### src/rtl/sync_pkg.sv
// Shared constants and helpers for the multi-channel event synchroniser.
package sync_pkg;

   localparam int unsigned MODE_TOGGLE = 0;
   localparam int unsigned MODE_RISE   = 1;

   // Smallest r with 2**r >= v.
   function automatic int unsigned clog2(input int unsigned v);
      int unsigned r;
      r = 0;
      for (int unsigned i = 0; i < 32; i++) begin
         if ((64'(1) << i) < 64'(v)) r = i + 1;
      end
      return r;
   endfunction

   function automatic int unsigned chw(input int unsigned n);
      return (clog2(n) < 1) ? 1 : clog2(n);
   endfunction

endpackage

### src/rtl/sync_event_ch.sv
// One event channel: synchroniser, edge detect, saturating pending count, sticky overflow.
module sync_event_ch
   import sync_pkg::*;
#(
   parameter int unsigned NSYNC = 2,
   parameter int unsigned CNTW  = 4,
   parameter int unsigned MODE  = MODE_TOGGLE
) (
   input  logic            clk,
   input  logic            rst_n,
   input  logic            in_lvl,
   input  logic            arm,
   input  logic            served,
   input  logic            ovf_clr,
   output logic [CNTW-1:0] pend,
   output logic            ovf
);

   localparam logic [CNTW-1:0] PEND_MAX = '1;

   logic [NSYNC-1:0] sync_q;
   logic             prev_q;
   logic [CNTW-1:0]  pend_q, pend_d;
   logic             ovf_q, ovf_d;
   logic             sync_c;
   logic             event_c;

   assign sync_c = sync_q[NSYNC-1];

   // prev keeps tracking while disarmed, so arming never sees a stale edge.
   always_comb begin
      event_c = 1'b0;
      pend_d  = pend_q;
      ovf_d   = ovf_q;
      if (arm) begin
         if (MODE == MODE_RISE) event_c = sync_c & ~prev_q;
         else                   event_c = sync_c ^ prev_q;
      end
      if (ovf_clr) ovf_d = 1'b0;
      if (event_c && !served) begin
         if (pend_q == PEND_MAX) ovf_d  = 1'b1;
         else                    pend_d = pend_q + CNTW'(1);
      end else if (served && !event_c && (pend_q != '0)) begin
         pend_d = pend_q - CNTW'(1);
      end
   end

   always_ff @(posedge clk) begin
      if (!rst_n) begin
         sync_q <= '0;
         prev_q <= 1'b0;
         pend_q <= '0;
         ovf_q  <= 1'b0;
      end else begin
         sync_q <= {sync_q[NSYNC-2:0], in_lvl};
         prev_q <= sync_c;
         pend_q <= pend_d;
         ovf_q  <= ovf_d;
      end
   end

   assign pend = pend_q;
   assign ovf  = ovf_q;

endmodule

### src/rtl/sync_event_arb.sv
// Multi-channel event synchroniser with a round-robin valid/ready output port.
module sync_event_arb
   import sync_pkg::*;
#(
   parameter  int unsigned NCH   = 4,
   parameter  int unsigned NSYNC = 2,
   parameter  int unsigned CNTW  = 4,
   parameter  int unsigned MODE  = MODE_TOGGLE,
   localparam int unsigned CHW   = chw(NCH)
) (
   input  logic                clk,
   input  logic                rst_n,
   input  logic [NCH-1:0]      in_lvl,
   output logic                out_valid,
   input  logic                out_ready,
   output logic [CHW-1:0]      out_ch,
   output logic [NCH*CNTW-1:0] pend,
   output logic [NCH-1:0]      ovf,
   input  logic [NCH-1:0]      ovf_clr
);

   localparam int unsigned     ARMW    = clog2(NSYNC + 2);
   localparam logic [ARMW-1:0] ARM_END = ARMW'(NSYNC + 1);

   logic [ARMW-1:0] arm_cnt_q, arm_cnt_d;
   logic            arm_c;
   logic            out_valid_q, out_valid_d;
   logic [CHW-1:0]  out_ch_q, out_ch_d;
   logic [CHW-1:0]  last_q, last_d;
   logic            hs_c;
   logic [NCH-1:0]  served_c;
   logic [NCH-1:0]  avail_c;
   logic [CNTW-1:0] pend_w [NCH];

   assign arm_c = (arm_cnt_q == ARM_END);
   assign hs_c  = out_valid_q & out_ready;

   for (genvar i = 0; i < NCH; i++) begin : g_ch
      assign served_c[i] = hs_c & (out_ch_q == CHW'(i));
      // A channel still has work after this cycle's accept is taken out.
      assign avail_c[i]  = (pend_w[i] > CNTW'(1)) ||
                           ((pend_w[i] == CNTW'(1)) && !served_c[i]);

      sync_event_ch #(
         .NSYNC (NSYNC),
         .CNTW  (CNTW),
         .MODE  (MODE)
      ) u_ch (
         .clk     (clk),
         .rst_n   (rst_n),
         .in_lvl  (in_lvl[i]),
         .arm     (arm_c),
         .served  (served_c[i]),
         .ovf_clr (ovf_clr[i]),
         .pend    (pend_w[i]),
         .ovf     (ovf[i])
      );

      assign pend[i*CNTW +: CNTW] = pend_w[i];
   end

   // Round-robin pick starting after the last granted channel.
   always_comb begin
      int unsigned idx;
      logic        found;
      idx         = 0;
      found       = 1'b0;
      arm_cnt_d   = arm_c ? arm_cnt_q : arm_cnt_q + ARMW'(1);
      out_valid_d = out_valid_q;
      out_ch_d    = out_ch_q;
      last_d      = last_q;
      for (int unsigned k = 1; k <= NCH; k++) begin
         idx = (int'(last_q) + k) % NCH;
         if (!found && avail_c[idx[CHW-1:0]]) begin
            found    = 1'b1;
            out_ch_d = idx[CHW-1:0];
         end
      end
      if (found && (!out_valid_q || hs_c)) begin
         out_valid_d = 1'b1;
         last_d      = out_ch_d;
      end else begin
         out_ch_d = out_ch_q;
         if (hs_c) out_valid_d = 1'b0;
      end
   end

   always_ff @(posedge clk) begin
      if (!rst_n) begin
         arm_cnt_q   <= '0;
         out_valid_q <= 1'b0;
         out_ch_q    <= '0;
         last_q      <= CHW'(NCH - 1);
      end else begin
         arm_cnt_q   <= arm_cnt_d;
         out_valid_q <= out_valid_d;
         out_ch_q    <= out_ch_d;
         last_q      <= last_d;
      end
   end

   assign out_valid = out_valid_q;
   assign out_ch    = out_ch_q;

endmodule

### config.mk
export PLATFORM = asap7
export DESIGN_NAME = sync_event_arb
export DESIGN_NICKNAME = d
export VERILOG_FILES = /design/src/rtl/sync_pkg.sv /design/src/rtl/sync_event_ch.sv /design/src/rtl/sync_event_arb.sv
export SDC_FILE = /design/constraint.sdc
export NUM_CORES = 1
export LEC_CHECK = 0
export ABC_AREA = 1
export BUFFER_PORTS_ARGS = -buffer_cell BUFx2_ASAP7_75t_R
export CAP_MARGIN = 20
export CORE_MARGIN = 1
export CORE_UTILIZATION = 35
export CORNER = BC
export DETAILED_ROUTE_END_ITERATION = 6
export HOLD_SLACK_MARGIN = 6.0
export PLACE_DENSITY_LB_ADDON = 0.05
export RECOVER_POWER = 100
export SYNTH_ARGS = -nofsm -noshare
export SYNTH_HDL_FRONTEND = slang
export SYNTH_HIERARCHICAL = 1
export SYNTH_MINIMUM_KEEP_SIZE = 0
export SYNTH_SLANG_ARGS = --single-unit
export TNS_END_PERCENT = 10
### constraint.sdc
# times in ps, capacitances in fF
create_clock -name clk -period 230 [get_ports clk]
set_clock_uncertainty 10 [all_clocks]
set_input_delay 11.5 -clock clk [delete_from_list [all_inputs] [get_ports clk]]
set_output_delay 11.5 -clock clk [all_outputs]
set_load 1 [all_outputs]
Word-level counts from Yosys, hierarchy flattened
Cells that the tools add are included.
{"block": "word_totals", "reg_bits": 39, "wordCells": 163}
{"block": "classes", "addsub": 13, "order_cmp": 8, "eq_ne": 16, "mux": 46, "bitwise_logic": 9, "reduce_logical": 51}
{"operator": "4-bit two-way mux", "count": 12}
{"operator": "1-bit two-way mux", "count": 26}
{"operator": "1-bit logical AND", "count": 20}
{"operator": "4-bit by 1-bit adder with 4-bit output, second input constant", "count": 4}
{"operator": "4-bit by 1-bit equality test with 1-bit output, second input constant", "count": 4}
{"operator": "4-bit equality test, second input constant", "count": 4}
{"operator": "4-bit by 1-bit > comparator with 1-bit output, second input constant", "count": 4}
{"operator": "4-bit nonzero test", "count": 4}
{"operator": "4-bit by 1-bit subtractor with 4-bit output, second input constant", "count": 4}
{"operator": "1-bit logical NOT", "count": 12}
{"operator": "2-bit by 3-bit less-than comparator with 1-bit output, second input constant", "count": 4}
{"operator": "2-bit nonzero test", "count": 5}
{"operator": "1-bit binary-select mux with 2-bit select", "count": 4}
{"operator": "2-bit two-way mux", "count": 4}
{"operator": "2-bit inequality test, second input constant", "count": 4}
{"operator": "2-bit AND reduction", "count": 4}
{"operator": "2-bit by 1-bit adder with 2-bit output, second input constant", "count": 3}
{"operator": "2-bit equality test, second input constant", "count": 3}
{"operator": "1-bit bitwise AND", "count": 5}
{"operator": "1-bit logical OR", "count": 5}
{"operator": "2-bit adder, second input constant", "count": 2}
{"operator": "1-bit bitwise XOR", "count": 4}
{"operator": "2-bit by 1-bit equality test with 1-bit output, second input constant", "count": 1}
{"operator": "2-bit logical NOT", "count": 1}

Depth between registers and ports, before layout
Gate-level depths: netlist (run 1).
{"block": "depth", "word_depth": 19, "depth_mapped": 14, "depth_no_buf": 13}

By module
The synthesis (run 1) kept the hierarchy.
{"mod": "sync_event_ch", "n_inst": 4, "cells_per_inst": 51, "area_each_um2": 6.605}
{"mod": "sync_event_arb", "n_inst": 1, "cells_per_inst": 121, "area_each_um2": 13.253}

Worst setup path after synthesis (run 1)
Ideal clock, no wire load.
{"block": "synth_timing", "path_type": "flip-flop to flip-flop", "start": "register arm_cnt_q[0]", "end": "register g_ch[0].u_ch.pend_q[2]", "setup_ps": 15.3, "t_arrival_ps": 212.1, "slack_ps": -7.5, "path_stages_with_launch": 9, "path_cell_list": "DFFHQNx1 NOR2x1 NAND3x2 FAx1 INVx1 XOR2x1 NAND2x2 AND2x4 NOR2x2"}
{"block": "synth_between", "elab_chain_cells": 7, "word_cells_on_any_way": 10, "cone_classes": "eq/ne (2); mux (2); reduce/logical (6)"}
{"element": "from (decl)", "line_no": "sync_event_arb.sv:25", "text": "logic [ARMW-1:0] arm_cnt_q, arm_cnt_d;"}
{"element": "from (signal assigned)", "line_no": "sync_event_arb.sv:95", "text": "arm_cnt_q <= arm_cnt_d;"}
{"element": "2-bit equality test *", "line_no": "sync_event_arb.sv:35", "text": "assign arm_c = (arm_cnt_q == ARM_END);"}
{"element": "via arm_c", "line_no": "sync_event_arb.sv:26", "text": "logic arm_c;"}
{"element": "1-bit two-way mux *", "line_no": "sync_event_ch.sv:35", "text": "if (arm) begin"}
{"element": "1-bit logical NOT", "line_no": "sync_event_ch.sv:43", "text": "end else if (served && !event_c && (pend_q != '0)) begin"}
{"element": "1-bit logical AND (2 in series)", "line_no": "sync_event_ch.sv:43"}
{"element": "2-bit nonzero test (no line)"}
{"element": "2-bit AND reduction (no line)"}
{"element": "to (signal assigned)", "line_no": "sync_event_ch.sv:57", "text": "pend_q <= pend_d;"}
{"element": "to (decl)", "line_no": "sync_event_ch.sv:23", "text": "logic [CNTW-1:0] pend_q, pend_d;"}
The timed path passes the listed nets; every way through them passes the cells marked *.
A chain may end at the register's enable or synchronous reset.

Worst setup path after layout (run 1)
{"block": "layout_timing", "start": "register out_valid_q (netlist: out_valid)", "end": "register out_ch_q[0] (netlist: out_ch[0])"}
{"block": "layout_between", "elab_chain_cells": 18, "word_cells_on_any_way": 42, "cone_classes": "mux (16); bitwise (5); reduce/logical (21)"}
{"element": "from (decl)", "line_no": "sync_event_arb.sv:27", "text": "logic out_valid_q, out_valid_d;"}
{"element": "from (signal assigned)", "line_no": "sync_event_arb.sv:96", "text": "out_valid_q <= out_valid_d;"}
{"element": "1-bit bitwise AND", "line_no": "sync_event_arb.sv:36", "text": "assign hs_c = out_valid_q & out_ready;"}
{"element": "1-bit bitwise AND", "line_no": "sync_event_arb.sv:39", "text": "assign served_c[i] = hs_c & (out_ch_q == CHW'(i));"}
{"element": "1-bit logical NOT", "line_no": "sync_event_arb.sv:42", "text": "((pend_w[i] == CNTW'(1)) && !served_c[i]);"}
{"element": "1-bit logical AND", "line_no": "sync_event_arb.sv:42"}
{"element": "1-bit logical OR", "line_no": "sync_event_arb.sv:41", "text": "assign avail_c[i] = (pend_w[i] > CNTW'(1)) ||"}
{"element": "1-bit binary-select mux with 2-bit select", "line_no": "sync_event_arb.sv:74", "text": "if (!found && avail_c[idx[CHW-1:0]]) begin"}
{"element": "1-bit two-way mux (not written as such)", "line_no": "sync_event_arb.sv:74"}
{"element": "1-bit two-way mux", "line_no": "sync_event_arb.sv:74"}
{"element": "(+2 left out)"}
{"element": "1-bit two-way mux", "line_no": "sync_event_arb.sv:74"}
{"element": "1-bit logical NOT", "line_no": "sync_event_arb.sv:74"}
{"element": "1-bit logical AND", "line_no": "sync_event_arb.sv:74"}
{"element": "1-bit two-way mux", "line_no": "sync_event_arb.sv:74"}
{"element": "1-bit logical NOT", "line_no": "sync_event_arb.sv:74"}
{"element": "1-bit logical AND", "line_no": "sync_event_arb.sv:74"}
{"element": "1-bit two-way mux", "line_no": "sync_event_arb.sv:74"}
{"element": "1-bit logical AND", "line_no": "sync_event_arb.sv:79", "text": "if (found && (!out_valid_q || hs_c)) begin"}
{"element": "to (signal assigned)", "line_no": "sync_event_arb.sv:97", "text": "out_ch_q <= out_ch_d;"}
{"element": "to (decl)", "line_no": "sync_event_arb.sv:28", "text": "logic [CHW-1:0] out_ch_q, out_ch_d;"}
Parallel ways exist; a longest one is shown, timed or not. The select of a mux whose other input is x is not followed.

==> results of run 1 <==
power by group:
| group | switching (mW) | internal [mW] | leakage, nW |
|---|---|---|---|
| combinational | 0.135 | 0.101 | 28.9 |
| sequential | 0.0138 | 0.274 | 6.40 |
| clock | 0.0779 | 0.0351 | 0.261 |
| total | 0.227 | 0.409 | 35.6 |
metrics by stage:
stage               power (mW)  TNS (ps)
floorplan                0.478         0
global placement         0.526     -31.6
detailed placement       0.525     -27.8
CTS                      0.644     -4.37
global route             0.662     -54.8
finish                   0.636     -1.76
worst max-delay path, cell delays in order (launching register included):
cell	delay [ps]
DFFHQNx2	53
NOR2x1	25
AOI21x1	19
OAI21x1	13
NAND2x1	15
INVx2	10
NAND2x2	13
INVx1	7
AO21x2	24
AOI21x1	14
NAND2x1	9
AOI21x1	9
cells by family after synthesis:
group / after synthesis / synth area share
buffers and inverters: 65 / 0.0897
and+or+nand+nor: 121 / 0.325
xor gates and xnor gates: 9 / 0.0393
AOI/OAI and AO/OA: 87 / 0.239
DFF: 39 / 0.287
adders and majority gates: 4 / 0.0206
cell usage in the layout, fill, tap and decap left out, drive strengths merged:
cell	n
INV	62
AND3	9
DFFHQN	39
AOI21	37
NAND2	42
OR3	1
AND2	20
BUF	115
FA	4
XOR2	9
OA21	4
NAND3	6
AND4	4
OAI21	24
NOR3	3
AO21	22
NOR2	36
routing by layer:
| layer | vias to the layer above | track usage | share of wire |
|---|---|---|---|
| M1 | 1219 | - | - |
| M2 | 1500 | 0.131 | 0.45 |
| M3 | 63 | 0.118 | 0.49 |
| M4 | 24 | 0.0170 | 0.039 |
| M5 | 0 | 0.0155 | 0.022 |
| M6 | 0 | 0 | 0 |
| M7 | - | 0 | 0 |
sequential cells by signal, summed over array words and instances (netlist names):
signal	count
g_ch.u_ch/prev_q	4
out_valid	1
last_q	2
g_ch.u_ch/ovf	4
g_ch.u_ch/pend	16
out_ch	2
arm_cnt_q	2
g_ch.u_ch/sync_q	8
repair_timing:
action                                  CTS  global route
endpoints found under the hold margin    15             2
endpoints found under the setup margin    5            10
resized for setup                         1             6
pin swaps                                 1             3
hold buffers                             30             2
final timing paths:
check | startpoint | end | slack, ps | depth (start not counted)
min reg2reg | g_ch[3].u_ch/sync_q[0]$_SDFF_PN0_ | g_ch[3].u_ch/sync_q[1]$_SDFF_PN0_ | 23 | 1
max | out_valid$_SDFFE_PN0P_ | out_ch[0]$_SDFFE_PN0P_ | -2 | 11
min | ovf_clr[2] | g_ch[2].u_ch/ovf$_SDFF_PN0_ | 14 | 6
max reg2reg | out_valid$_SDFFE_PN0P_ | out_ch[0]$_SDFFE_PN0P_ | -2 | 11
cell type report:
class / instances / area, µm²
Fill cell: 620 / 61.0
Tap cell: 78 / 2.27
Clock buffer: 6 / 0.437
Multi-Input combinational cell: 221 / 24.8
Inverter: 62 / 3.08
Timing Repair Buffer: 109 / 8.50
Sequential cell: 39 / 11.4
==> impl_metrics.py, run 1 <==
metrics = {
    "worst_setup_path": {
        "end_kind": "flip-flop",
        "worst-path-max-fanout": 6,
        "worstSetupPathType": "flip-flop to flip-flop",
        "cp-start-kind": "flip-flop",
        "required_ps": 250,
        "arrival_ps": 252,
    },
    "floorplanning": {
        "die_area_um2": 160,
        "io_pins": 34,
        "core_region_area_um2": 111,
        "fp.dieH_um": 12.6,
        "die_x_um": 12.6,
        "start_util": 0.356,
        "row_count": 39,
    },
    "timing": {
        "fin_ws_ps": -1.76,
        "holdWs_ps": 13.8,
        "fin_crit_ps": 232,
        "hold_viol": 0,
        "final_max_slew_viol_count": 0,
        "rsz0062_at_grt": "true",
        "timing.final.crit_share": 1.01,
        "max_freq_ghz": 4.31,
        "setup_viol": 2,
        "worstMarginPinSlew_ps": 61.7,
        "relSlewSlack": 0.807,
    },
    "cells_and_area": {
        "nets": 453,
        "drive_gt1_frac": 0.414,
        "final_core_utilization": 0.453,
        "syn_to_final_growth_pct": 27.3,
        "antenna_cells": 0,
        "final_cells": 515,
        "final_cell_area_um2": 50.5,
    },
    "hold_path": {
        "min_path_type": "input pin to flip-flop",
    },
    "place": {
        "place_congestion": 0.511,
        "placed_area_um2": 48.0,
        "dp_hpwl_um": 585,
        "portBuffers": 33,
        "place_ws_ps": -7.07,
        "dp.cells": 477,
    },
    "synthesis": {
        "seq_area_frac_synth": 0.287,
        "yosys.cell_types.count": 28,
        "synthesis.nets": 340,
        "yosys_warnings": 36,
        "synthArstFlopShare": 0,
        "ys_ff_latch": 39,
        "ys.flop_type": "DFFHQNx1",
        "avgSynthCellArea_um2": 0.122,
        "yosysMostFrequentCell": "INVx1",
        "ys_top_cells_by_area": "DFFHQNx1, AOI21x1, NAND2x1",
        "syn_area_um2": 39.7,
        "yosysTopAreaCellShare": 0.287,
        "synthTopCellsByCount": "INVx1, DFFHQNx1, AOI21x1, NAND2x1, NOR2x1",
        "yosys.area.top_type": "DFFHQNx1",
        "netlist_instances": 325,
    },
    "routing": {
        "firstDrtPassIters": 2,
        "dr.first_iter.drc_count": 41,
        "vias": 2806,
        "drc": 0,
        "drt.antenna.violating_nets": 0,
        "totalWireLength_um": 712,
        "wl_m4_um": 28,
        "routedWlPerCell_um": 1.38,
        "wl_m3_um": 346,
        "vias_per_cell": 5.45,
        "drt-m2-wl_um": 321,
    },
    "grt": {
        "grt_pass1_wl_mm": 1.23,
        "grt_pass1_vias": 2868,
        "track_usage": 0.0579,
        "grt_remaining_overflow": 0,
        "grt_max_degree": 17,
    },
    "clocking": {
        "numCtsBuffers": 5,
        "clockRootBuffer": "BUFx2",
        "cts_tree": "built",
        "clk_latency_ps": 39,
        "cts_buffer_depth": 2,
        "clkSlewWorstSetupHoldPaths_ps": 25,
        "cts_max_level": 2,
        "cts_setup_buffers": 0,
        "cts_sinks": 39,
    },
    "flow_run": {
        "drv_cap": 0,
    },
    "outcome": {
        "violations": "setup timing",
        "status": "finished, violations left",
    },
    "power": {
        "p_leak_nw": 35.6,
        "max-vdd-ir-drop_mv": 3.98,
        "powerDensity_nw_per_um2": 12600,
    },
}
(Power assumes the default switching activity.)
==> run 2, diff against run 1 <==
--- a/config.mk
+++ b/config.mk
@@ -11,6 +11,7 @@
 export CORE_MARGIN = 1
 export CORE_UTILIZATION = 35
 export CORNER = BC
+export CTS_BUF_LIST = BUFx4_ASAP7_75t_R BUFx8_ASAP7_75t_R
 export DETAILED_ROUTE_END_ITERATION = 6
 export HOLD_SLACK_MARGIN = 6.0
 export PLACE_DENSITY_LB_ADDON = 0.05
==> run 2 against run 1 <==
The run still ends with setup timing unresolved. Cell count is the same. Clock power increased by 26%. Total power grew 4.8%. Via count is 0.39% higher. Count of clock-buffer cells in the layout is the same. Critical path type unchanged.
==> impl_metrics.py, run 2 (same netlist as run 1, synthesis figures left out) <==
metrics = {
    "outcome": {
        "status": "finished, violations left",
        "violations": "setup timing",
    },
    "timing": {
        "hold_viol": 0,
        "final_max_slew_viol_count": 0,
        "rsz0062_at_grt": "true",
        "relSlewSlack": 0.821,
        "max_freq_ghz": 4.32,
        "fin_tns_setup_ps": -1.24,
        "worstMarginPinSlew_ps": 57.2,
        "fin_ws_ps": -1.24,
        "setup_viol": 1,
        "fin_crit_ps": 231,
        "timing.final.crit_share": 1.01,
    },
    "worst_setup_path": {
        "ff2ff_path_depth": 12,
        "reg2reg_slack_ps": -1,
        "crit_chain": "INVx4, NAND2x2, OAI21x1, AOI21x1, NOR2x2, NAND2x2, BUFx3, NAND3x1, NAND2x1, OAI21x1, NAND2x1, AOI21x1",
        "rr_endpoint": "out_ch[1]$_SDFFE_PN0P_",
        "worstSetupPathType": "flip-flop to flip-flop",
        "slowest_stage": "DFFHQNx2",
        "arrival_ps": 253,
        "cp-start-kind": "flip-flop",
        "required_ps": 252,
        "crit_path_start": "out_valid$_SDFFE_PN0P_",
        "max_stage_delay_ps": 54,
        "reg2reg_from": "out_valid$_SDFFE_PN0P_",
        "end_kind": "flip-flop",
        "worst-path-max-fanout": 8,
    },
    "floorplanning": {
        "die_x_um": 12.6,
        "fp.dieH_um": 12.6,
        "row_count": 39,
        "core_region_area_um2": 111,
        "die_area_um2": 160,
        "start_util": 0.356,
        "io_pins": 34,
    },
    "clocking": {
        "clk_latency_ps": 42,
        "cts_tree": "built",
        "cts_max_level": 2,
        "clockRootBuffer": "BUFx4",
        "cts_buffer_depth": 2,
        "numCtsBuffers": 5,
        "clkSlewWorstSetupHoldPaths_ps": 16,
        "cts_sinks": 39,
    },
    "place": {
        "portBuffers": 33,
        "dp_hpwl_um": 585,
        "place_ws_ps": -7.07,
        "place_congestion": 0.511,
        "placed_area_um2": 48.0,
        "dp.cells": 477,
    },
    "cells_and_area": {
        "syn_to_final_growth_pct": 27.6,
        "largest_reg_flops": 16,
        "antenna_cells": 0,
        "layout_commonest_cell": "BUFx2",
        "drive_gt1_frac": 0.416,
        "fillers": 622,
        "nets": 453,
        "final_cell_area_um2": 50.6,
        "final_cells": 515,
        "layout_common_cells": "BUFx2, INVx1, DFFHQNx1",
    },
    "grt": {
        "grt_pass1_wl_mm": 1.24,
        "grt_pass1_vias": 2880,
        "grt_remaining_overflow": 0,
        "grt_max_degree": 15,
        "track_usage": 0.0591,
    },
    "routing": {
        "totalWireLength_um": 734,
        "vias": 2817,
        "firstDrtPassIters": 2,
        "dr.first_iter.drc_count": 33,
        "vias_per_cell": 5.47,
        "drt.antenna.violating_nets": 0,
        "routedWlPerCell_um": 1.43,
        "drc": 0,
    },
    "power": {
        "max-vdd-ir-drop_mv": 4.05,
        "p_leak_nw": 35.8,
        "p_total_mw": 0.667,
        "powerDensity_nw_per_um2": 13200,
    },
    "hold_path": {
        "hold_end": "g_ch[2].u_ch/ovf$_SDFF_PN0_",
        "hold_depth": 6,
        "min-delay-start": "ovf_clr[2]",
        "min_path_type": "input pin to flip-flop",
    },
    "flow_run": {
        "drv_cap": 0,
    },
}
-- run 2: cell count changes in the layout (fill, tap and decap cells not counted) --
| cell | previous run | this run |
|---|---|---|
| NOR2x2 | 7 | 8 |
| BUFx4 | 0 | 6 |
| INVx2 | 13 | 15 |
| BUFx2 | 85 | 79 |
| INVx1 | 45 | 43 |
| NOR2x1 | 29 | 28 |
| DFFHQNx2 | 2 | 1 |
| NAND3x2 | 4 | 3 |
| DFFHQNx1 | 37 | 38 |
| NAND3x1 | 2 | 3 |
-- run 2: power breakdown --
group / internal (mW) / switching (mW)
logic: 0.101 / 0.135
clock network: 0.0626 / 0.0792
registers: 0.275 / 0.0144
total: 0.438 / 0.229
-- run 2: worst max-delay path by stage --
stage | to | slack, ps | cells past startpoint
2_1_floorplan | out_ch[0]$_SDFFE_PN0P_ | 0.8 | 13
3_3_place_gp | out_valid$_SDFFE_PN0P_ | -8 | 10
3_5_place_dp | out_valid$_SDFFE_PN0P_ | -7 | 10
4_1_cts | out_ch[1]$_SDFFE_PN0P_ | -1 | 12
5_1_grt | out_ch[0]$_SDFFE_PN0P_ | -9 | 12
6_report | out_ch[1]$_SDFFE_PN0P_ | -1 | 12
-- run 2: layout make-up --
class | count | area, µm² | area share
multi-input cells | 221 | 24.7 | 0.489
flip-flops and latches | 39 | 11.4 | 0.225
repair buffers | 109 | 8.50 | 0.168
inverters | 62 | 3.11 | 0.0614
well taps | 78 | 2.27 | 0.0449
clock buffers | 6 | 0.612 | 0.0121
-- run 2: worst max-delay path: cells and delay by family (launching register included) --
family	cells	cell delay, ps
flops	1	54
simple gates	6	70
compound gates	4	55
buf+inv	2	27
-- run 2: stage by stage --
step,hold WS [ps],utilization
6_report,11.1,0.454
2_1_floorplan,0.928,-
3_5_place_dp,15.5,0.430
4_1_cts,10.3,0.457
5_1_grt,10.2,0.454
3_3_place_gp,15.3,0.430
-- run 2: timing repair --
action,4_1_cts,5_1_grt
pin swaps,5,3
gates cloned,0,0
setup buffers,0,0
hold buffers,32,0
endpoints found under the setup margin,5,9
resized for setup,2,3
endpoints found under the hold margin,21,0
-- run 2: routing by layer --
| layer | global-route usage | wire (µm) | part of all wire |
|---|---|---|---|
| M2 | 0.132 | 326 | 0.44 |
| M3 | 0.121 | 360 | 0.49 |
| M4 | 0.0173 | 30 | 0.041 |
| M5 | 0.0171 | 16 | 0.022 |
| M6 | 0 | 0 | 0 |
| M7 | 0 | 0 | 0 |
==> run 3, diff against run 2 <==
--- a/config.mk
+++ b/config.mk
@@ -5,7 +5,6 @@
 export SDC_FILE = /design/constraint.sdc
 export NUM_CORES = 1
 export LEC_CHECK = 0
-export ABC_AREA = 1
 export BUFFER_PORTS_ARGS = -buffer_cell BUFx2_ASAP7_75t_R
 export CAP_MARGIN = 20
 export CORE_MARGIN = 1
==> run 3 against run 2 <==
The run still ends with setup timing unresolved. Worst hold slack lost 2.1 ps. Count of clock-buffer cells in the layout is the same. Flip-flop and latch count is the same. Critical endpoint is now out_ch[0]$_SDFFE_PN0P_. Highest routed layer unchanged.
==> impl_metrics.py, run 3 <==
metrics = {
    "outcome": {
        "status": "finished, violations left",
        "violations": "setup timing",
    },
    "floorplanning": {
        "fp.dieH_um": 12.2,
        "die_area_um2": 149,
        "core_region_area_um2": 101,
        "row_count": 37,
        "io_pins": 34,
        "die_x_um": 12.2,
        "start_util": 0.359,
    },
    "synthesis": {
        "ys_top_cells_by_area": "DFFHQNx1, AOI21x1, INVx1",
        "yosysTopAreaCellShare": 0.313,
        "yosys.area.top_type": "DFFHQNx1",
        "netlist_instances": 287,
        "seq_area_frac_synth": 0.313,
        "synthArstFlopShare": 0,
        "ys_ff_latch": 39,
        "yosysMostFrequentCell": "INVx1",
        "yosys_warnings": 36,
        "yosys.cell_types.count": 35,
        "syn_area_um2": 36.4,
        "synthTopCellsByCount": "INVx1, DFFHQNx1, OR3x1, AOI21x1",
        "ys.flop_type": "DFFHQNx1",
        "avgSynthCellArea_um2": 0.127,
        "synthesis.nets": 302,
    },
    "timing": {
        "fin_ws_ps": -3.81,
        "relSlewSlack": 0.838,
        "timing.final.crit_share": 1.02,
        "setup_viol": 4,
        "worstMarginPinSlew_ps": 52.0,
        "rsz0062_at_grt": "true",
        "max_freq_ghz": 4.28,
        "final_max_slew_viol_count": 0,
        "fin_crit_ps": 234,
        "holdWs_ps": 8.97,
        "hold_viol": 0,
    },
    "flow_run": {
        "drv_cap": 0,
    },
    "routing": {
        "drc": 0,
        "firstDrtPassIters": 4,
        "vias_per_cell": 6.34,
        "vias": 3056,
        "dr.first_iter.drc_count": 60,
        "routedWlPerCell_um": 1.62,
        "top_layer_used": "M5",
        "drt.antenna.violating_nets": 0,
        "wl_m4_um": 48,
        "totalWireLength_um": 779,
        "wl_m3_um": 371,
        "drt-m2-wl_um": 339,
    },
    "grt": {
        "grt_pass1_wl_mm": 1.29,
        "grt_remaining_overflow": 0,
        "grt_max_degree": 14,
        "grt_pass1_vias": 2924,
        "track_usage": 0.0659,
    },
    "power": {
        "p_total_mw": 0.661,
        "p_leak_nw": 34.4,
        "powerDensity_nw_per_um2": 13700,
        "max-vdd-ir-drop_mv": 4.55,
    },
    "place": {
        "dp_hpwl_um": 595,
        "place_congestion": 0.551,
        "portBuffers": 33,
        "dp.cells": 442,
        "placed_area_um2": 45.0,
        "place_ws_ps": -11.6,
    },
    "cells_and_area": {
        "antenna_cells": 0,
        "layout_commonest_cell": "BUFx2",
        "layout_common_cells": "BUFx2, BUFx3, INVx1",
        "fillers": 555,
        "syn_to_final_growth_pct": 32.3,
        "largest_reg_flops": 16,
        "nets": 422,
        "final_cells": 482,
        "final_cell_area_um2": 48.1,
        "drive_gt1_frac": 0.429,
    },
    "clocking": {
        "clockRootBuffer": "BUFx4",
        "numCtsBuffers": 5,
        "cts_setup_buffers": 0,
        "clkSlewWorstSetupHoldPaths_ps": 19,
        "cts_buffer_depth": 2,
        "cts_max_level": 2,
        "cts_tree": "built",
        "clk_latency_ps": 43,
        "cts_sinks": 39,
    },
    "worst_setup_path": {
        "cp-start-kind": "flip-flop",
        "rr_endpoint": "out_ch[0]$_SDFFE_PN0P_",
        "ff2ff_path_depth": 7,
        "worstSetupPathType": "flip-flop to flip-flop",
        "reg2reg_from": "out_ch[0]$_SDFFE_PN0P_",
        "reg2reg_slack_ps": -4,
        "end_kind": "flip-flop",
        "required_ps": 257,
        "arrival_ps": 261,
        "worst-path-max-fanout": 5,
    },
    "hold_path": {
        "hold_end": "g_ch[1].u_ch/ovf$_SDFF_PN0_",
        "min-delay-start": "ovf_clr[1]",
        "hold_depth": 6,
        "min_path_type": "input pin to flip-flop",
    },
}
run 3: cells by family after synthesis:
group                    after synthesis  share of synthesized area
AO/OA/AOI/OAI                         72                      0.261
adder cells (fa/ha/maj)                4                     0.0225
AND/OR/NAND/NOR                      116                      0.305
buffers and inverters                 52                     0.0798
XOR/XNOR                               4                     0.0192
flip-flops                            39                      0.313
run 3: worst max-delay path, cell delays in order (launching register included):
cell      delay (ps)
DFFHQNx2          57
NAND2x2            8
OA31x2            19
OR5x1             36
AO22x2            23
OR4x1             33
AOI211x1          16
OA31x2            25
run 3: power by group:
group	total (mW)	switching [mW]	internal [mW]
logic	0.216	0.102	0.114
registers	0.284	0.0134	0.271
clock network	0.161	0.0941	0.0672
run 3: worst max-delay path by stage:
| stage | from | to | slack, ps |
|---|---|---|---|
| 2_1_floorplan | g_ch[0].u_ch/pend[0]$_SDFFE_PN0P_ | out_ch[0]$_SDFFE_PN0P_ | -15 |
| 6_report | out_ch[0]$_SDFFE_PN0P_ | out_ch[0]$_SDFFE_PN0P_ | -4 |
| 3_3_place_gp | out_ch[0]$_SDFFE_PN0P_ | last_q[0]$_SDFFE_PN1P_ | -11 |
| 5_1_grt | out_ch[0]$_SDFFE_PN0P_ | g_ch[3].u_ch/pend[2]$_SDFFE_PN0P_ | -9 |
| 3_5_place_dp | out_ch[0]$_SDFFE_PN0P_ | last_q[0]$_SDFFE_PN1P_ | -12 |
| 4_1_cts | out_ch[0]$_SDFFE_PN0P_ | out_ch[0]$_SDFFE_PN0P_ | -2 |
run 3: through the flow:
step	utilization	setup TNS [ps]
after detailed placement	0.444	-42.5
final	0.474	-5.28
after global placement	0.444	-39.3
after CTS	0.475	-3.62
after global routing	0.474	-36.8
after floorplan	-	-57.3
run 3: final cells by class:
type | instances | area [µm²] | area share
flip-flops and latches | 39 | 11.4 | 0.237
clock inverters | 2 | 0.146 | 0.00303
clock buffers | 6 | 0.612 | 0.0127
multi-input cells | 196 | 22.2 | 0.461
inverters | 45 | 2.03 | 0.0421
well taps | 74 | 2.16 | 0.0449
repair buffers | 120 | 9.56 | 0.199
run 3: per-layer routing:
layer	global-route usage	vias up
M2	0.156	1647
M5	0.0169	0
M3	0.131	135
M7	0	-
M1	-	1246
M6	0	0
M4	0.0160	28
run 3: repair_timing:
item | CTS | global route
resized for setup | 3 | 2
gates cloned | 0 | 0
hold endpoints to repair | 15 | 0
pin swaps | 0 | 4
setup endpoints to repair | 7 | 7
hold buffers | 32 | 0
